This design was run with a modified .lib file in place of the original IHP SG13G2 PDK's. Gate delays, capacitances and power were changed (see the excerpt below), so these are not the results of the original IHP SG13G2. The PDK's .lef, .gds and wire RC files are unchanged.

## src/rtl/spi_debug_hub.sv

```systemverilog
// Multi-channel SPI mode-0 debug slave: NB_CH chip selects share one SCLK/MOSI/MISO bus.
// SPI pins are resynchronised into i_clk and acted on through edge detection.
`timescale 1ns/1ps
module spi_debug_hub #(
   parameter int NB_BITS   = 32,
   parameter int NB_CH     = 4,
   parameter bit MSB_FIRST = 1'b1
) (
   input  logic                     i_clk,
   input  logic                     i_rst,
   input  logic                     i_SCLK,
   input  logic                     i_MOSI,
   input  logic [NB_CH-1:0]         i_SPI_cs,
   input  logic [NB_CH*NB_BITS-1:0] i_data,
   output logic                     o_MISO,
   output logic [NB_CH*NB_BITS-1:0] o_data,
   output logic [NB_CH-1:0]         o_valid,
   output logic                     o_cs_err
);
   localparam int CNT_W = $clog2(NB_BITS + 1);
   localparam int CH_W  = (NB_CH > 1) ? $clog2(NB_CH) : 1;

   typedef enum logic [2:0] {IDLE, LOAD, SHIFT, DONE, ERR} state_e;

   state_e                   state_q, state_d;
   logic [2:0]               sclk_q, sclk_d;   // [0] meta, [1] sync, [2] history
   logic [1:0]               mosi_q, mosi_d;
   logic [NB_CH-1:0]         cs_meta_q, cs_meta_d, cs_sync_q, cs_sync_d;
   logic [CH_W-1:0]          ch_q, ch_d;
   logic [NB_BITS-1:0]       sr_q, sr_d;
   logic [CNT_W-1:0]         cnt_q, cnt_d;
   logic                     miso_q, miso_d;
   logic [NB_CH*NB_BITS-1:0] data_q, data_d;
   logic [NB_CH-1:0]         valid_q, valid_d;
   logic                     err_q, err_d;
   logic                     armed_q, armed_d;
   logic                     settle_q, settle_d;

   logic [NB_CH-1:0]   cs_low;
   logic               one_low, multi_low, sclk_rise, sclk_fall;
   logic [CH_W-1:0]    low_idx;
   logic [NB_BITS-1:0] word_sel, sr_shift;
   logic [CNT_W-1:0]   cnt_inc;

   always_comb begin
      sclk_d    = {sclk_q[1:0], i_SCLK};
      mosi_d    = {mosi_q[0], i_MOSI};
      cs_meta_d = i_SPI_cs;
      cs_sync_d = cs_meta_q;

      cs_low    = ~cs_sync_q;
      multi_low = |(cs_low & (cs_low - NB_CH'(1)));
      one_low   = |cs_low && !multi_low;
      low_idx   = '0;
      for (int k = 0; k < NB_CH; k++) begin
         if (cs_low[k]) low_idx = CH_W'(k);
      end
      sclk_rise = sclk_q[1] & ~sclk_q[2];
      sclk_fall = ~sclk_q[1] & sclk_q[2];
      word_sel  = i_data[int'(ch_q)*NB_BITS +: NB_BITS];
      sr_shift  = MSB_FIRST ? {sr_q[NB_BITS-2:0], mosi_q[1]} : {mosi_q[1], sr_q[NB_BITS-1:1]};
      cnt_inc   = cnt_q + CNT_W'(1);
   end

   always_comb begin
      // NOTE: every next-state variable gets a default first so no path can infer a latch.
      state_d  = state_q;
      ch_d     = ch_q;
      sr_d     = sr_q;
      cnt_d    = cnt_q;
      miso_d   = miso_q;
      data_d   = data_q;
      valid_d  = '0;
      err_d    = err_q;
      settle_d = 1'b1;
      // A completed frame disarms until every cs has been seen high; after reset the
      // cs synchronisers need one cycle (settle) before they reflect the real pins.
      armed_d  = (armed_q && state_q != DONE) || (settle_q && &cs_meta_q && &cs_sync_q);

      case (state_q)
         IDLE: begin
            if (armed_q && one_low) begin
               state_d = LOAD;
               ch_d    = low_idx;
            end
         end
         LOAD: begin
            state_d = SHIFT;
            sr_d    = word_sel;
            cnt_d   = '0;
            miso_d  = MSB_FIRST ? word_sel[NB_BITS-1] : word_sel[0];
         end
         SHIFT: begin
            if (sclk_rise) begin
               sr_d  = sr_shift;
               cnt_d = cnt_inc;
               if (cnt_inc == CNT_W'(NB_BITS)) begin
                  state_d                                  = DONE;
                  data_d[int'(ch_q)*NB_BITS +: NB_BITS] = sr_shift;
                  valid_d[ch_q]                            = 1'b1;
               end
            end else if (sclk_fall) begin
               miso_d = MSB_FIRST ? sr_q[NB_BITS-1] : sr_q[0];
            end
            // Completion wins over a cs release detected in the same cycle.
            if (state_d != DONE && cs_sync_q[ch_q]) begin
               state_d = IDLE;
               cnt_d   = '0;
            end
         end
         DONE:    state_d = IDLE;
         ERR:     if (&cs_sync_q) state_d = IDLE;
         default: state_d = IDLE;
      endcase

      if (multi_low) begin
         state_d = ERR;
         err_d   = 1'b1;
         data_d  = data_q;
         valid_d = '0;
         cnt_d   = '0;
      end
      if (state_d == IDLE || state_d == ERR) miso_d = 1'b0;
   end

   always_ff @(posedge i_clk) begin
      if (i_rst) begin
         state_q   <= IDLE;
         sclk_q    <= '0;
         mosi_q    <= '0;
         // NOTE: cs synchronisers reset to 1 so reset itself never looks like a cs assertion.
         cs_meta_q <= '1;
         cs_sync_q <= '1;
         ch_q      <= '0;
         sr_q      <= '0;
         cnt_q     <= '0;
         miso_q    <= 1'b0;
         data_q    <= '0;
         valid_q   <= '0;
         err_q     <= 1'b0;
         armed_q   <= 1'b0;
         settle_q  <= 1'b0;
      end else begin
         // NOTE: state registers use non-blocking assignment so all flops update together.
         state_q   <= state_d;
         sclk_q    <= sclk_d;
         mosi_q    <= mosi_d;
         cs_meta_q <= cs_meta_d;
         cs_sync_q <= cs_sync_d;
         ch_q      <= ch_d;
         sr_q      <= sr_d;
         cnt_q     <= cnt_d;
         miso_q    <= miso_d;
         data_q    <= data_d;
         valid_q   <= valid_d;
         err_q     <= err_d;
         armed_q   <= armed_d;
         settle_q  <= settle_d;
      end
   end

   assign o_MISO   = miso_q;
   assign o_data   = data_q;
   assign o_valid  = valid_q;
   assign o_cs_err = err_q;

endmodule

```

## config.mk

```make
export PLATFORM = ihp-sg13g2
export DESIGN_NAME = spi_debug_hub
export DESIGN_NICKNAME = d
export VERILOG_FILES = /design/src/rtl/spi_debug_hub.sv
export SDC_FILE = /design/constraint.sdc
export NUM_CORES = 1
export LEC_CHECK = 0
export ABC_AREA = 1
export BUFFER_PORTS_ARGS = -buffer_cell sg13g2_buf_2
export CAP_MARGIN = 20
export CORE_AREA = 25 25 244 247
export DETAILED_ROUTE_END_ITERATION = 7
export DIE_AREA = 0 0 269 272
export LIB_FILES = /design/modified/sg13g2_stdcell_typ_1p20V_25C.lib
export SKIP_LAST_GASP = 1
export SYNTH_ARGS = -nofsm -noshare
export SYNTH_HDL_FRONTEND = slang
export SYNTH_SLANG_ARGS = --single-unit
```

## constraint.sdc

```tcl
create_clock -name i_clk -period 2.3 [get_ports i_clk]
set_input_delay 0 -clock i_clk [delete_from_list [all_inputs] [get_ports i_clk]]
set_output_delay 0 -clock i_clk [all_outputs]
set_load 0.1 [all_outputs]
```

## ihp-sg13g2_excerpts/config.mk

```make
# Some lines of ihp-sg13g2/config.mk
# The design's config.mk overrides what is set with ?=.
export DONT_USE_CELLS += \
sg13g2_lgcp_1 \
sg13g2_sighold \
sg13g2_slgcp_1 \
sg13g2_dfrbp_2
export CORE_MARGIN ?= 17.5
export PLACE_DENSITY ?= 0.65
export MIN_ROUTING_LAYER    ?= Metal2
export MAX_ROUTING_LAYER    ?= Metal5
```

## ihp-sg13g2_excerpts/tech.lef

```lef
# Some lines of ihp-sg13g2/lef/sg13g2_tech.lef
LAYER Metal1
  TYPE ROUTING ;
  DIRECTION HORIZONTAL ;
  PITCH 0.42 ;
  WIDTH 0.16 ;
END Metal1
LAYER Metal2
  TYPE ROUTING ;
  DIRECTION VERTICAL ;
  PITCH 0.48 ;
  WIDTH 0.20 ;
END Metal2
LAYER Metal3
  TYPE ROUTING ;
  DIRECTION HORIZONTAL ;
  PITCH 0.42 ;
  WIDTH 0.20 ;
END Metal3
LAYER Metal4
  TYPE ROUTING ;
  DIRECTION VERTICAL ;
  PITCH 0.48 ;
  WIDTH 0.20 ;
END Metal4
LAYER Metal5
  TYPE ROUTING ;
  DIRECTION HORIZONTAL ;
  PITCH 0.42 ;
  WIDTH 0.20 ;
END Metal5
# Some lines of ihp-sg13g2/lef/sg13g2_stdcell.lef
SITE CoreSite
  CLASS CORE ;
  SIZE 0.48 BY 3.78 ;
END CoreSite
```

## ihp-sg13g2_excerpts/setRC.tcl

```tcl
# Some lines of ihp-sg13g2/setRC.tcl
# kohm/um and pF/um, for estimates until the routed wires are extracted.
set_layer_rc -layer Metal2 -resistance 2.53519E-03 -capacitance 1.69121E-04
set_layer_rc -layer Metal3 -resistance 1.54329E-03 -capacitance 1.82832E-04
set_layer_rc -layer Metal4 -resistance 6.31424E-04 -capacitance 1.66454E-04
set_layer_rc -layer Metal5 -resistance 6.84051E-04 -capacitance 8.57431E-05
set_wire_rc -signal -resistance 2.07259E-03 -capacitance 1.73072E-04
set_wire_rc -clock -resistance 2.48603E-03 -capacitance 1.44812E-04
```

## ihp-sg13g2_excerpts/modified/cells.lib

```liberty
/* modified .lib: these are not the original PDK's values */
/* An excerpt, not the whole library; the values are the modified ones that the flow read. It holds,
   for a selection of cell families, the type with the most instances after synthesis (run 1). Some
   cells of the worst setup path after layout (run 1) are included. Some of that path's arcs have
   their delay table, with only the index points near the path's slews and loads. Further tables are
   examples, with their first few index points only. Everything else is left out. */
/* /design/modified/sg13g2_stdcell_typ_1p20V_25C.lib (modified) */
library (sg13g2_stdcell_typ_1p20V_25C) {
  delay_model : table_lookup;
  capacitive_load_unit (1,pf);
  leakage_power_unit : "1pW";
  time_unit : "1ns";
  voltage_unit : "1V";
  input_threshold_pct_fall : 50;
  input_threshold_pct_rise : 50;
  nom_voltage : 1.2;
  output_threshold_pct_fall : 50;
  output_threshold_pct_rise : 50;
  slew_lower_threshold_pct_fall : 20;
  slew_lower_threshold_pct_rise : 20;
  slew_upper_threshold_pct_fall : 80;
  slew_upper_threshold_pct_rise : 80;
  power_lut_template (POWER_7x7ds1) {
    variable_1 : input_transition_time;
    variable_2 : total_output_net_capacitance;
  }
  lu_table_template (TIMING_DELAY_7x7ds1) {
    variable_1 : input_net_transition;
    variable_2 : total_output_net_capacitance;
  }
  power_lut_template (passive_POWER_7x1ds1) {
    variable_1 : input_transition_time;
  }
  cell (sg13g2_a21oi_1) {
    area : 9.072;
    cell_leakage_power : 90.4368;
    pin (Y) {
      direction : "output";
      function : "!((A1*A2)+B1)";
      timing () {
        related_pin : "A2";
        timing_sense : negative_unate;
        timing_type : combinational;
        cell_rise (TIMING_DELAY_7x7ds1) {
          index_1 ("0.0186, 0.0966, 0.174");
          index_2 ("0.001, 0.0234, 0.039");
          values ( \
            "0.0565939, 0.192045, 0.285102", \
            "0.0856182, 0.226226, 0.319429", \
            "0.10314, 0.2549, 0.349" \
          );
        }
      }
    }
    pin (A1) {
      direction : "input";
      capacitance : 0.00397837;
    }
    pin (A2) {
      direction : "input";
      capacitance : 0.00402533;
    }
    pin (B1) {
      direction : "input";
      capacitance : 0.00379934;
    }
  }
  cell (sg13g2_buf_1) {
    area : 7.2576;
    cell_leakage_power : 68.3965;
    pin (X) {
      direction : "output";
      function : "A";
      internal_power () {
        related_pin : "A";
        rise_power (POWER_7x7ds1) {
          index_1 ("0.0186, 0.0966, 0.174");
          index_2 ("0.001, 0.0234");
          values ( \
            "0.00662873, 0.00710433", \
            "0.00631394, 0.00670377", \
            "0.00635801, 0.00664398" \
          );
        }
      }
    }
    pin (A) {
      direction : "input";
      capacitance : 0.00228602;
    }
  }
  cell (sg13g2_dfrbpq_1) {
    area : 48.9888;
    cell_leakage_power : 490.095;
    pin (Q) {
      direction : "output";
      function : "IQ";
      timing () {
        related_pin : "CLK";
        timing_sense : non_unate;
        timing_type : rising_edge;
        cell_rise (TIMING_DELAY_7x7ds1) {
          index_1 ("0.0186, 0.0966");
          index_2 ("0.001, 0.0234, 0.039");
          values ( \
            "0.184448, 0.261436, 0.312549", \
            "0.228782, 0.306448, 0.357698" \
          );
        }
      }
    }
    pin (CLK) {
      direction : "input";
      capacitance : 0.0026035;
      internal_power () {
        rise_power (passive_POWER_7x1ds1) {
          index_1 ("0.0186, 0.0966, 0.174");
          values ( \
            "0.0218727, 0.0211078, 0.0211601" \
          );
        }
      }
    }
    pin (D) {
      direction : "input";
      capacitance : 0.00133444;
    }
    pin (RESET_B) {
      direction : "input";
      capacitance : 0.00478146;
    }
    ff (IQ,IQN) {
      clear : "RESET_B'";
      clocked_on : "CLK";
      next_state : "D";
    }
  }
  cell (sg13g2_dlygate4sd3_1) {
    area : 16.3296;
    pin (X) {
      direction : "output";
      function : "A";
      timing () {
        related_pin : "A";
        timing_sense : positive_unate;
        timing_type : combinational;
        cell_rise (TIMING_DELAY_7x7ds1) {
          index_1 ("0.0966, 0.174");
          index_2 ("0.001, 0.0234");
          values ( \
            "0.647924, 0.778866", \
            "0.698332, 0.829135" \
          );
        }
      }
    }
    pin (A) {
      direction : "input";
      capacitance : 0.00151677;
    }
  }
  cell (sg13g2_inv_1) {
    area : 5.4432;
    cell_leakage_power : 59.853;
    pin (Y) {
      direction : "output";
      function : "!(A)";
    }
    pin (A) {
      direction : "input";
      capacitance : 0.0029248;
    }
  }
  cell (sg13g2_inv_2) {
    area : 7.2576;
    pin (Y) {
      direction : "output";
      function : "!(A)";
      timing () {
        related_pin : "A";
        timing_sense : negative_unate;
        timing_type : combinational;
        cell_fall (TIMING_DELAY_7x7ds1) {
          index_1 ("0.174, 0.3294");
          index_2 ("0.001, 0.0468, 0.078");
          values ( \
            "0.0519843, 0.18294, 0.236691", \
            "0.0652587, 0.24427, 0.313406" \
          );
        }
      }
    }
    pin (A) {
      direction : "input";
      capacitance : 0.00578838;
    }
  }
  cell (sg13g2_nand2_1) {
    area : 7.2576;
    cell_leakage_power : 43.0602;
    pin (Y) {
      direction : "output";
      function : "!(A*B)";
      timing () {
        related_pin : "A";
        timing_sense : negative_unate;
        timing_type : combinational;
        cell_rise (TIMING_DELAY_7x7ds1) {
          index_1 ("0.0186, 0.0966");
          index_2 ("0.001, 0.0234");
          values ( \
            "0.0356673, 0.136371", \
            "0.0686178, 0.203335" \
          );
        }
      }
    }
    pin (A) {
      direction : "input";
      capacitance : 0.00285707;
    }
    pin (B) {
      direction : "input";
      capacitance : 0.00294834;
    }
  }
  cell (sg13g2_nor2_1) {
    area : 7.2576;
    cell_leakage_power : 39.8033;
    pin (Y) {
      direction : "output";
      function : "!(A+B)";
      internal_power () {
        related_pin : "B";
        rise_power (POWER_7x7ds1) {
          index_1 ("0.0186, 0.0966");
          index_2 ("0.001, 0.0234, 0.039");
          values ( \
            "0.0025335, 0.00300736, 0.0030102", \
            "0.00243888, 0.00272008, 0.00276036" \
          );
        }
      }
    }
    pin (A) {
      direction : "input";
      capacitance : 0.00328393;
    }
    pin (B) {
      direction : "input";
      capacitance : 0.00315258;
    }
  }
  cell (sg13g2_nor2b_1) {
    area : 9.072;
    pin (Y) {
      direction : "output";
      function : "!(A+!B_N)";
      timing () {
        related_pin : "A";
        timing_sense : negative_unate;
        timing_type : combinational;
        cell_rise (TIMING_DELAY_7x7ds1) {
          index_1 ("0.0186, 0.0966, 0.174");
          index_2 ("0.001, 0.0234");
          values ( \
            "0.0346156, 0.164726", \
            "0.057089, 0.199293", \
            "0.069204, 0.232066" \
          );
        }
      }
    }
    pin (A) {
      direction : "input";
      capacitance : 0.00315736;
    }
    pin (B_N) {
      direction : "input";
      capacitance : 0.0024472;
    }
  }
  cell (sg13g2_tiehi) {
    area : 7.2576;
    cell_leakage_power : 42.3883;
    pin (L_HI) {
      direction : "output";
      function : "1";
    }
  }
  cell (sg13g2_xnor2_1) {
    area : 14.5152;
    cell_leakage_power : 97.3835;
    pin (Y) {
      direction : "output";
      function : "!(A^B)";
      timing () {
        related_pin : "A";
        timing_sense : non_unate;
        timing_type : combinational;
        cell_rise (TIMING_DELAY_7x7ds1) {
          index_1 ("0.0186, 0.0966");
          index_2 ("0.001, 0.0234");
          values ( \
            "0.056028, 0.192007", \
            "0.0843959, 0.22514" \
          );
        }
      }
    }
    pin (A) {
      direction : "input";
      capacitance : 0.00668993;
    }
    pin (B) {
      direction : "input";
      capacitance : 0.00605509;
    }
  }
}
```

(results with the modified .lib)
---- Word-level counts from Yosys, hierarchy flattened ----
Index checks and enable logic that the tools add are counted.
word-level totals
  flip-flop bits (word level) ............. 192
  input bits .............................. 136
  logic and storage cells ................. 93
cells by class
  add/sub/neg operators ................... 3
  $lt $le $gt $ge ......................... 2
  equal/unequal tests ..................... 11
  shift operators ......................... 3
  mux-type cells .......................... 25
  bitwise gates (word level) .............. 10
  reductions and logical operators ........ 25
operators by type and width
  operator                   count
  $bwmux 128                 1
  $shift 32x33->128 const A  1
  $shiftx 128x8->32          1
  $shiftx 32x33->128         1
  $pmux 32 s2                1
  $neg 7->33                 1
  $mux 32                    1
  $mux 3                     7
  $mux 6                     2
  $pmux 3 s4                 1
  $pmux 6 s2                 1
  $reduce_and 4->1           3
  $reduce_or 4->1            2
  $reduce_or 8->1            1
  $logic_and 1x1->1          7
  $add 6x1->6 const B        1
  $eq 3x3->1 const B         2
  $eq 6x6->1 const B         1
  $logic_not 3->1            2
  $mux 1                     6
  $ne 2x2->1 const B         3
  $ne 3x2->1 const B         2
  $not 1->1                  6
  $reduce_and 2->1           3
  19 further kinds           22

---- Depth between registers and ports, before layout ----
Gate-level depths: netlist (run 1).
  depth after elaboration ................. 13
  gate-level depth with buffers ........... 11
  gate-level depth less buffers ........... 9

---- Least setup slack after synthesis (run 1) ----
Ideal clock, no wire load.
  path type ............................... register to register
  from .................................... register ch_q[1]
  to ...................................... register data_q[67], in the netlist o_data[67]
  setup time .............................. 155 ps
  data arrival time ....................... 1,488 ps
  required time ........................... 2,145 ps
  slack ................................... 657 ps
  cell stages (with the launch flop) ...... 10
  path buffers ............................ 3
  cell sequence ........................... dfrbpq_1 -> buf_4 -> inv_2 -> nor2_1 -> buf_4 -> inv_2 -> nor4_2 -> buf_8 -> nor2_1 -> nor3_1
between the ends
  longest elaborated chain between the ends .. 3
ends and longest elaborated chain
  what                                                     line  text
  start, declared                                          29    logic [CH_W-1:0] ch_q, ch_d;
  start signal, assigned                                   150   ch_q <= ch_d;
  $neg 7->33 (*)                                           99    data_d[int'(ch_q)*NB_BITS +: NB_BITS] = sr_shift;
  $shiftx 32x33->128 or $shift 32x33->128 (tied branches)  99
  $bwmux 128 (*)                                           99
  end signal, assigned                                     154   data_q <= data_d;
  end, declared                                            33    logic [NB_CH*NB_BITS-1:0] data_q, data_d;
Every way passes the cells marked *; elsewhere a longest branch is shown, timed or not.
A chain may end at the register's enable or synchronous reset.

---- Worst setup path in the final report (run 1) ----
  from .................................... register ch_q[1]
  to ...................................... register miso_q, in the netlist o_MISO
between the ends
  longest elaborated chain between the ends .. 9
ends and longest elaborated chain
  what                                           line  text
  $bmux 1 s2                                     106   if (state_d != DONE && cs_sync_q[ch_q]) begin
  $mux 1 (not written as such)                   106
  $logic_and 1x1->1                              106
  $mux 3                                         106
  $pmux 3 s4                                     80    case (state_q)
  $mux 3                                         116   if (multi_low) begin
  $eq 3x3->1 or $logic_not 3->1 (tied branches)  123   if (state_d == IDLE || state_d == ERR) miso_d = 1'b0;
  $logic_or 1x1->1                               123
  $reduce_or 2->1 (no line)                      --
  end signal, assigned                           153   miso_q <= miso_d;
  end, declared                                  32    logic miso_q, miso_d;
Several ways; a longest one is shown, not always the timed one. The select of a mux whose other input is x is not followed.

---- Cells and area after synthesis (run 1), for the excerpt's cell types ----
instances and area
  library cell      count  total area (um^2)
  nor2_1            207    1,502.3
  dfrbpq_1          192    9,405.8
  nor2b_1           109    988.8
  buf_1             84     609.6
  a21oi_1           66     598.8
  inv_1             60     326.6
  nand2_1           22     159.7
  xnor2_1           4      58.1
  inv_2             3      21.8
  tiehi             1      7.3
  other types (12)  406    4,286.2
  total             1,154  17,965.0

---- Worst setup path after layout (run 1), arc by arc ----
Loads are pin plus wire capacitance. Wire resistance can move a delay away from a plain table lookup.
launch
  path type ............................... register to register
  clock arrival at the launching flip-flop .. 0.6869 ns
arc by arc
  library cell   timing arc  edges         wire delay to the input (ns)  input slew (ns)  fanout  load (pF)  arc delay (ns)
  dfrbpq_1       CLK -> Q    rise -> rise  0.0000                        0.0534           6       0.0354     0.3209
  inv_2          A -> Y      rise -> fall  0.0001                        0.1756           4       0.0183     0.1018
  nor2_1         B -> Y      fall -> rise  0.0001                        0.0736           2       0.0090     0.1000
  buf_1          A -> X      rise -> rise  0.0000                        0.0962           5       0.0368     0.3130
  a22oi_1        B2 -> Y     rise -> fall  0.0009                        0.2612           1       0.0056     0.1199
  a21oi_1        A2 -> Y     fall -> rise  0.0000                        0.1048           1       0.0071     0.1259
  dlygate4sd3_1  A -> X      rise -> rise  0.0001                        0.1083           2       0.0116     0.7174
  nor2b_1        A -> Y      rise -> fall  0.0001                        0.1107           1       0.0040     0.0549
  nor2b_1        A -> Y      fall -> rise  0.0000                        0.0357           1       0.0039     0.0568
  nor2b_1        B_N -> Y    rise -> rise  0.0000                        0.0516           1       0.0040     0.1013
at the end point
  data arrival time ....................... 2.7004 ns
  required time ........................... 2.8422 ns
  slack ................................... 0.1418 ns

(results with the modified .lib)
==> results.json, run 1 <==
{
  "yosysSeqAreaShare": 0.524,
  "grt_util_all_layers": 0.0969,
  "ys_types": 22,
  "hp-class": "input pin to flop",
  "dieArea_mm2": 0.0732,
  "critPathCapture": "o_MISO",
  "finalSetupViolCount": 0,
  "timing.rr.end": "o_MISO",
  "place.gp.congestion": 0.596,
  "syn_area_mm2": 0.0180,
  "drt_iter0_drc": 815,
  "ant_nets": 0,
  "end_kind": "flop",
  "dp_hpwl_mm": 40.3,
  "clkTransAtPathRegs_ns": 0.05,
  "fin_setup_tns_ns": 0,
  "area_growth_pct": 44.6,
  "place_inst": 1664,
  "period_needed_ns": 2.16,
  "drt_pass1_iterations": 5,
  "htreeDepth": 5,
  "grt_max_degree": 17,
  "cts_root_buf": "buf_8",
  "cts_sinks": 192,
  "fmax_mhz": 463,
  "die_h_um": 272,
  "worst_slack_ns": 0.142,
  "initial_core_util": 0.375,
  "vias": 10600,
  "worstPathRequired_ns": 2.84,
  "crit_fanout": 6,
  "fillCellCount": 2588,
  "place_ws_ns": 0.0107,
  "core_area_mm2": 0.0479,
  "route.detailed.drc": 0,
  "die_x_um": 269,
  "synth_seq_cells": 192,
  "yosys_warnings": 1,
  "status": "finished with violations",
  "clock_skew_ns": 0.0104,
  "overflow": 0,
  "routed_wl_mm": 54.5,
  "drv_fanout": 1,
  "violations": "max-fanout violations",
  "critPathArrivalTime_ns": 2.70,
  "worst-slew-pin-transition_ns": 0.445,
  "insertedDiodeCount": 0,
  "finalCritPeriodShare": 0.938,
  "startpoint_type": "flop",
  "maxSlewHeadroom": 0.823,
  "p_leak_uw": 1.13,
  "grt_pass1_vias": 10700,
  "p_total_uw": 13000,
  "finalHoldViolCount": 0,
  "reg2reg_from": "ch_q[1]",
  "rsz0062_at_grt": "no",
  "crit_type": "flop to flop",
  "startpoint": "ch_q[1]",
  "viasPerCell": 5.75,
  "grt_pass1_wl_mm": 80.0,
  "layout-drive-gt1-share": 0.200,
  "fin_nets": 1987,
  "drv_slew": 0,
  "clk_path_buf_depth": 3,
  "r2r_setup_slack_ns": 0.14,
  "holdWs_ns": 0.175,
  "synthFlopType": "dfrbpq_1",
  "wire_per_inst_um": 29.5,
  "synth.avg_cell_area_um2": 15.6,
  "cts_tree": "built",
  "synthCells": 1154,
  "nWellTaps": 0,
  "antenna_found_initial": 0,
  "cts_made_buffers": 49,
  "portBuffers": 269,
  "io_pins": 270,
  "clk_latency_ns": 0.69,
  "max-cap-violations": 0,
  "r2r_cells": 9,
  "p_per_area_mw_per_mm2": 499,
  "fin_cells": 1849,
  "rows": 58,
  "ir_drop_v": 0.00599
}
[timing repair]
item | in CTS | in global routing
hold buffers | 135 | 0
pin swaps | 0 | 1
setup endpoints to repair | 1 | 119
gates resized for setup | 1 | 11
setup buffers | 0 | 1
hold endpoints to repair | 49 | 0
[kinds of logic (layout without fill, tap and decap cells)]
| kind of cell | after synthesis | count (layout) | share of synthesized area |
|---|---|---|---|
| buffers and inverters | 188 | 692 | 0.0860 |
| AOI/OAI and AO/OA | 98 | 98 | 0.0527 |
| xor gates and xnor gates | 4 | 4 | 0.00323 |
| other | 1 | 192 | 0.000404 |
| DFF | 192 | 192 | 0.524 |
| and+or+nand+nor | 671 | 671 | 0.334 |
[per-stage QoR]
| stage | area [um2] | util |
|---|---|---|
| after global routing | 26000 | 0.542 |
| final | 26000 | 0.542 |
| after detailed placement | 22200 | 0.464 |
| after global placement | 22200 | 0.464 |
| after CTS | 25900 | 0.541 |
| after floorplan | 19400 | - |
[worst max-delay path, cell delays in order, from the launching register on]
cell and delay [ns]:
dfrbpq_1 0.32, inv_2 0.10, nor2_1 0.10, buf_1 0.31, a22oi_1 0.12, a21oi_1 0.13, dlygate4sd3_1 0.72, nor2b_1 0.05
nor2b_1 0.06, nor2b_1 0.10
[cell type report]
cell class | count | area, um2 | share of cell area
repair buffers | 580 | 6300 | 0.243
multi-input cells | 773 | 7020 | 0.270
tie cells | 192 | 1390 | 0.0537
clock buffers | 49 | 1500 | 0.0579
inverters | 63 | 348 | 0.0134
flip-flops and latches | 192 | 9410 | 0.362
[cell usage in the layout, fill, tap and decap left out]
cell	count
inv_2	3
nand3_1	2
nor2_2	4
dfrbpq_1	192
nor3_2	1
nor4_1	145
nor3_1	176
a22oi_1	32
nand2_2	2
buf_8	54
xnor2_1	4
a21oi_1	66
buf_4	1
nor4_2	4
buf_2	285
nand4_1	2
inv_1	60
buf_16	16
buf_1	138
nand2_1	21
nor2_1	205
dlygate4sd3_1	135
nor2b_1	109
tiehi	192
[flip-flops by register name, summed over array words and instances, names as in the netlist]
signal / flops
armed_q: 1
ch_q: 2
cnt_q: 6
cs_meta_q: 4
cs_sync_q: 4
mosi_q: 2
o_MISO: 1
o_cs_err: 1
o_data: 128
o_valid: 4
sclk_q: 3
settle_q: 1
sr_q: 32
state_q: 3
[worst min-delay path by stage]
stage                      startpoint            to  slack [ns]  depth (start not counted)
final                     i_SPI_cs[3]  cs_meta_q[3]        0.17                          4
after global routing      i_SPI_cs[0]  cs_meta_q[0]        0.16                          4
after CTS                 i_SPI_cs[3]  cs_meta_q[3]        0.12                          4
after detailed placement       i_MOSI     mosi_q[0]        0.21                          2
after global placement         i_MOSI     mosi_q[0]        0.21                          2
after floorplan                i_MOSI     mosi_q[0]         0.1                          1
[where the power goes]
part           switching, uW  internal (uW)
clock                   1030           2420
sequential              19.4           8920
combinational            239            325
[Yosys cell counts, types with 5 or more instances]
cell type | number | share of area
a22oi_1 | 32 | 0.019
buf_1 | 84 | 0.034
nor2b_1 | 109 | 0.055
inv_1 | 60 | 0.018
nor2_1 | 207 | 0.084
buf_8 | 13 | 0.017
nor3_1 | 176 | 0.089
buf_4 | 5 | 0.0040
a21oi_1 | 66 | 0.033
buf_2 | 23 | 0.012
nand2_1 | 22 | 0.0089
dfrbpq_1 | 192 | 0.52
nor4_1 | 145 | 0.088
[metal layers]
| layer | routed length, um | track usage | part of all wire | vias up |
|---|---|---|---|---|
| Metal3 | 25100 | 0.159 | 0.46 | 471 |
| Metal1 | - | - | - | 5319 |
| Metal4 | 3890 | 0.0134 | 0.071 | 8 |
| Metal5 | 48 | 0 | 0.00088 | - |
| Metal2 | 25500 | 0.224 | 0.47 | 4830 |
No activity file was read; power rests on OpenSTA's default activity.
==> run 2, diff against run 1 <==
--- a/config.mk
+++ b/config.mk
@@ -8,10 +8,13 @@
 export ABC_AREA = 1
 export BUFFER_PORTS_ARGS = -buffer_cell sg13g2_buf_2
 export CAP_MARGIN = 20
-export CORE_AREA = 25 25 244 247
+export CELL_PAD_IN_SITES_DETAIL_PLACEMENT = 1
+export CELL_PAD_IN_SITES_GLOBAL_PLACEMENT = 2
+export CORE_AREA = 25 25 267 270
 export DETAILED_ROUTE_END_ITERATION = 7
-export DIE_AREA = 0 0 269 272
+export DIE_AREA = 0 0 292 295
 export LIB_FILES = /design/modified/sg13g2_stdcell_typ_1p20V_25C.lib
+export PLACE_DENSITY_LB_ADDON = 0.1
 export SKIP_LAST_GASP = 1
 export SYNTH_ARGS = -nofsm -noshare
 export SYNTH_HDL_FRONTEND = slang
==> constraint.sdc (replaced) <==
create_clock -name i_clk -period 1.9 [get_ports i_clk]
set_input_delay 0 -clock i_clk [delete_from_list [all_inputs] [get_ports i_clk]]
set_output_delay 0 -clock i_clk [all_outputs]
set_load 0.1 [all_outputs]
(results with the modified .lib)
==> run 2 against run 1 <==
Effect of this change:
- the run still ends with max-fanout violations unresolved
- design area up 8.5%
- final cell count up 2.3%
- power up 21%
- critical path depth unchanged
- critical path type unchanged
- die area up 18%
- core utilization down 6.0 points
- maximum frequency up 17%
==> results.json, run 2 (same netlist as run 1, synthesis figures left out) <==
{
  "status": "finished with violations",
  "violations": "max-fanout violations",
  "worst-slew-pin-transition_ns": 0.432,
  "ant_nets": 0,
  "largest_reg_flops": 128,
  "cts_sinks": 192,
  "p_per_area_mw_per_mm2": 558,
  "hp-start": "i_SCLK",
  "max-cap-violations": 0,
  "die_x_um": 292,
  "clock_skew_ns": 0.0122,
  "grt_pass1_wl_mm": 89.2,
  "cp_slowest_stage_delay_ns": 0.28,
  "overflow": 0,
  "finalHoldViolCount": 0,
  "wire_per_inst_um": 32.5,
  "core_area_mm2": 0.0584,
  "layout_common_cells": "buf_2 (315), tiehi (192), dfrbpq_1 (191), nor2_1 (166), dlygate4sd3_1 (136)",
  "grt_max_degree": 17,
  "drt_pass1_iterations": 5,
  "ir_drop_v": 0.00850,
  "clkTransAtPathRegs_ns": 0.05,
  "dieArea_mm2": 0.0861,
  "fillCellCount": 4015,
  "reg2reg_from": "state_q[1]",
  "period_needed_ns": 1.85,
  "grt_util_all_layers": 0.0923,
  "crit_slowest_cell": "buf_8",
  "portBuffers": 269,
  "cts_root_buf": "buf_8",
  "grt_pass1_vias": 11400,
  "p_leak_uw": 1.39,
  "finalCritPeriodShare": 0.972,
  "layout-drive-gt1-share": 0.304,
  "htreeDepth": 5,
  "dp_hpwl_mm": 45.2,
  "clk_path_buf_depth": 3,
  "fmax_mhz": 541,
  "stdcell_area_mm2": 0.0282,
  "antenna_found_initial": 0,
  "layout_commonest_cell": "buf_2",
  "initial_core_util": 0.308,
  "place.gp.congestion": 0.572,
  "fin_nets": 2029,
  "clk_latency_ns": 0.70,
  "crit_type": "flop to flop",
  "nWellTaps": 0,
  "fin_setup_tns_ns": 0,
  "end_kind": "flop",
  "routed_wl_mm": 61.4,
  "io_pins": 270,
  "finalSetupViolCount": 0,
  "startpoint_type": "flop",
  "cts_tree": "built",
  "path_cells": "inv_2 -> nor3_2 -> nand3_1 -> buf_2 -> nor4_2 -> buf_8 -> buf_16 -> nor2_1 -> nor3_1",
  "drv_slew": 0,
  "drv_fanout": 1,
  "rows": 64,
  "die_h_um": 295,
  "viasPerCell": 5.52,
  "holdWs_ns": 0.159,
  "hp-class": "input pin to flop",
  "placed_cell_area_mm2": 0.0230,
  "rsz0062_at_grt": "yes",
  "cts_made_buffers": 49,
  "maxSlewHeadroom": 0.828,
  "drt_iter0_drc": 536,
  "worstPathRequired_ns": 2.44,
  "route.detailed.drc": 0,
  "insertedDiodeCount": 0,
  "critPathArrivalTime_ns": 2.39,
  "crit_fanout": 8,
  "area_growth_pct": 56.8,
  "startpoint": "state_q[1]",
  "vias": 10400
}
[run 2: where the power goes]
group	internal (uW)	total [uW]	switching, uW
registers	10800	10800	27.6
clock network	2930	4170	1240
logic	417	731	313
total	14200	15700	1580
[run 2: metal layers]
metal	track usage	up-vias	wire [um]
Metal1	-	5420	-
Metal2	0.218	4840	31400
Metal5	0	-	1
Metal3	0.155	176	28400
Metal4	0.00298	2	1600
[run 2: worst max-delay path, delay by kind of cell (launching register included)]
kind          cells  cell delay, ns
flops             1            0.24
simple gates      5            0.68
buf+inv           4            0.76
[run 2: layout make-up]
class / instances / area, um2 / area share
Sequential cell: 192 / 9410 / 0.334
Tie cell: 192 / 1390 / 0.0495
Timing Repair Buffer: 622 / 7630 / 0.271
Multi-Input combinational cell: 773 / 7890 / 0.280
Clock buffer: 49 / 1500 / 0.0534
Inverter: 63 / 354 / 0.0126
[run 2: stage by stage]
stage / instances / utilization / setup WS, ns / power, uW
final: 1891 / 0.482 / 0.0527 / 15700
after detailed placement: 1693 / 0.393 / -0.117 / 11500
after global placement: 1691 / 0.393 / -0.0982 / 11500
after global routing: 1891 / 0.482 / -0.125 / 16000
after floorplan: 1345 / - / 0.257 / 11200
after CTS: 1880 / 0.458 / -0.0161 / 15700
[run 2: final timing paths]
check / end / slack, ns / cells past startpoint
setup reg to reg: o_data[73] / 0.05 / 9
setup / recovery: o_data[73] / 0.05 / 9
hold reg to reg: mosi_q[1] / 0.30 / 1
hold / removal: sclk_q[0] / 0.16 / 3
[run 2: timing repair]
| action | CTS | global route |
|---|---|---|
| endpoints found under the hold margin | 57 | 0 |
| setup buffers | 2 | 12 |
| pin swaps | 3 | 63 |
| resized for setup | 11 | 182 |
| setup endpoints to repair | 55 | 149 |
| hold buffers | 136 | 0 |
==> run 3, diff against run 2 <==
--- a/config.mk
+++ b/config.mk
@@ -10,9 +10,9 @@
 export CAP_MARGIN = 20
 export CELL_PAD_IN_SITES_DETAIL_PLACEMENT = 1
 export CELL_PAD_IN_SITES_GLOBAL_PLACEMENT = 2
-export CORE_AREA = 25 25 267 270
+export CORE_AREA = 25 25 256 259
 export DETAILED_ROUTE_END_ITERATION = 7
-export DIE_AREA = 0 0 292 295
+export DIE_AREA = 0 0 281 284
 export LIB_FILES = /design/modified/sg13g2_stdcell_typ_1p20V_25C.lib
 export PLACE_DENSITY_LB_ADDON = 0.1
 export SKIP_LAST_GASP = 1
==> constraint.sdc (replaced) <==
create_clock -name i_clk -period 2.12 [get_ports i_clk]
set_input_delay 0 -clock i_clk [delete_from_list [all_inputs] [get_ports i_clk]]
set_output_delay 0 -clock i_clk [all_outputs]
set_load 0.1 [all_outputs]
(results with the modified .lib)
==> run 3 against run 2 <==
Effect of this change:
- the flow still finishes with violations (max-fanout violations)
- sequential power is 10% lower
- power is 10% lower
- wire length is 2.2% lower
- via count is 0.15% higher
- register-to-register slack worse by 0.02 ns
- worst setup slack worse by 0.020 ns
- non-clock buffer count is 19 lower
- critical endpoint is now o_data[29]
==> results.json, run 3 (same netlist as run 1, synthesis figures left out) <==
{
  "status": "finished with violations",
  "violations": "max-fanout violations",
  "route.detailed.drc": 0,
  "layout-drive-gt1-share": 0.218,
  "io_pins": 270,
  "p_sw_uw": 1450,
  "finalCritPeriodShare": 0.985,
  "fillCellCount": 3684,
  "place.gp.congestion": 0.566,
  "cts_sinks": 192,
  "die_h_um": 284,
  "swShare": 0.103,
  "portBuffers": 269,
  "routed_wl_mm": 60.1,
  "startpoint_type": "flop",
  "max-cap-violations": 0,
  "critPathArrivalTime_ns": 2.62,
  "end_kind": "flop",
  "clkTransAtPathRegs_ns": 0.05,
  "worst-slew-pin-transition_ns": 0.414,
  "wire_per_inst_um": 32.1,
  "p_int_uw": 12700,
  "layout_common_cells": "buf_2 (313), nor2_1 (206), dfrbpq_1 (192), tiehi (192), nor3_1 (176)",
  "fin_nets": 2010,
  "power_frac_seq": 0.687,
  "dp_hpwl_mm": 44.6,
  "ir_drop_v": 0.0194,
  "place_ws_ns": -0.0533,
  "viasPerCell": 5.58,
  "worst_slack_ns": 0.0329,
  "largest_reg_flops": 128,
  "crit_type": "flop to flop",
  "hp-class": "input pin to flop",
  "area_growth_pct": 46.4,
  "cts_tree": "built",
  "comb_power_share": 0.044,
  "core_area_mm2": 0.0531,
  "p_per_area_mw_per_mm2": 537,
  "fmax_mhz": 479,
  "rsz0062_at_grt": "yes",
  "clk_latency_ns": 0.71,
  "clock_skew_ns": 0.0163,
  "grt_pass1_wl_mm": 88.5,
  "htreeDepth": 5,
  "maxSlewHeadroom": 0.835,
  "worstPathRequired_ns": 2.66,
  "rows": 61,
  "die_x_um": 281,
  "antenna_found_initial": 0,
  "overflow": 0,
  "layout_commonest_cell": "buf_2",
  "vias": 10500,
  "ant_nets": 0,
  "grt_max_degree": 17,
  "nWellTaps": 0,
  "p_leak_uw": 1.21,
  "drv_fanout": 1,
  "grt_pass1_vias": 11300,
  "period_needed_ns": 2.09,
  "insertedDiodeCount": 0,
  "finalHoldViolCount": 0,
  "p_clk_frac": 0.268,
  "finalSetupViolCount": 0,
  "holdWs_ns": 0.146,
  "grt_util_all_layers": 0.0975,
  "initial_core_util": 0.338,
  "cts_made_buffers": 49,
  "dieArea_mm2": 0.0798,
  "clk_path_buf_depth": 3,
  "drt_iter0_drc": 611,
  "crit_fanout": 8,
  "drt_pass1_iterations": 4,
  "cts_root_buf": "buf_8",
  "drv_slew": 0
}
run 3: routing by layer:
| metal | GRT usage | up-vias | share of wire | routed length (um) |
|---|---|---|---|---|
| Metal3 | 0.160 | 191 | 0.46 | 27500 |
| Metal5 | 0 | - | 0.00012 | 7 |
| Metal1 | - | 5366 | - | - |
| Metal4 | 0.00470 | 2 | 0.028 | 1700 |
| Metal2 | 0.233 | 4895 | 0.51 | 30900 |
run 3: worst paths after layout:
kind | depth (start not counted) | endpoint | startpoint | slack, ns
worst max-delay path | 10 | o_data[29] | state_q[1] | 0.03
worst min-delay path | 3 | mosi_q[0] | i_MOSI | 0.15
worst max register to register | 10 | o_data[29] | state_q[1] | 0.03
worst min register to register | 1 | mosi_q[1] | mosi_q[0] | 0.30
run 3: timing repair:
action / 4_1_cts / 5_1_grt
setup buffers: 0 / 4
gates resized for setup: 1 / 38
endpoints found under the hold margin: 46 / 0
hold buffers: 135 / 0
pin swaps: 0 / 2
setup endpoints to repair: 8 / 100
cloned: 0 / 0
run 3: metrics by stage:
step	utilization	TNS, ns	total power [uW]	cell area (um2)	instances
6_report	0.495	0	14100	26300	1872
5_1_grt	0.495	-2.03	14400	26300	1872
4_1_cts	0.491	0	14100	26100	1868
3_5_place_dp	0.422	-0.379	10300	22400	1684
3_3_place_gp	0.421	0	10300	22400	1682
2_1_floorplan	-	0	10100	19400	1345
run 3: worst max-delay path: stages, from the launching register on:
cell	delay, ns
dfrbpq_1	0.26
inv_1	0.09
nor3_2	0.17
nand3_1	0.20
buf_2	0.25
buf_1	0.17
nor4_2	0.13
buf_8	0.22
buf_2	0.24
nor2_1	0.07
nor3_1	0.11
run 3: final cells by class:
cell class | count | area, um2 | share of cell area
clock buffer | 49 | 1500 | 0.0572
tie | 192 | 1390 | 0.0530
multi-input combinational | 773 | 7090 | 0.270
timing repair buffer | 603 | 6560 | 0.249
sequential | 192 | 9410 | 0.358
inverter | 63 | 348 | 0.0132
run 3: power groups by stage:
stage / Sequential (uW) / Combinational [uW] / Clock (uW)
2_1_floorplan: 9840 / 235 / 0
3_3_place_gp: 9850 / 423 / 0
3_5_place_dp: 9850 / 427 / 0
4_1_cts: 9700 / 604 / 3830
5_1_grt: 9690 / 676 / 3990
6_report: 9700 / 628 / 3790
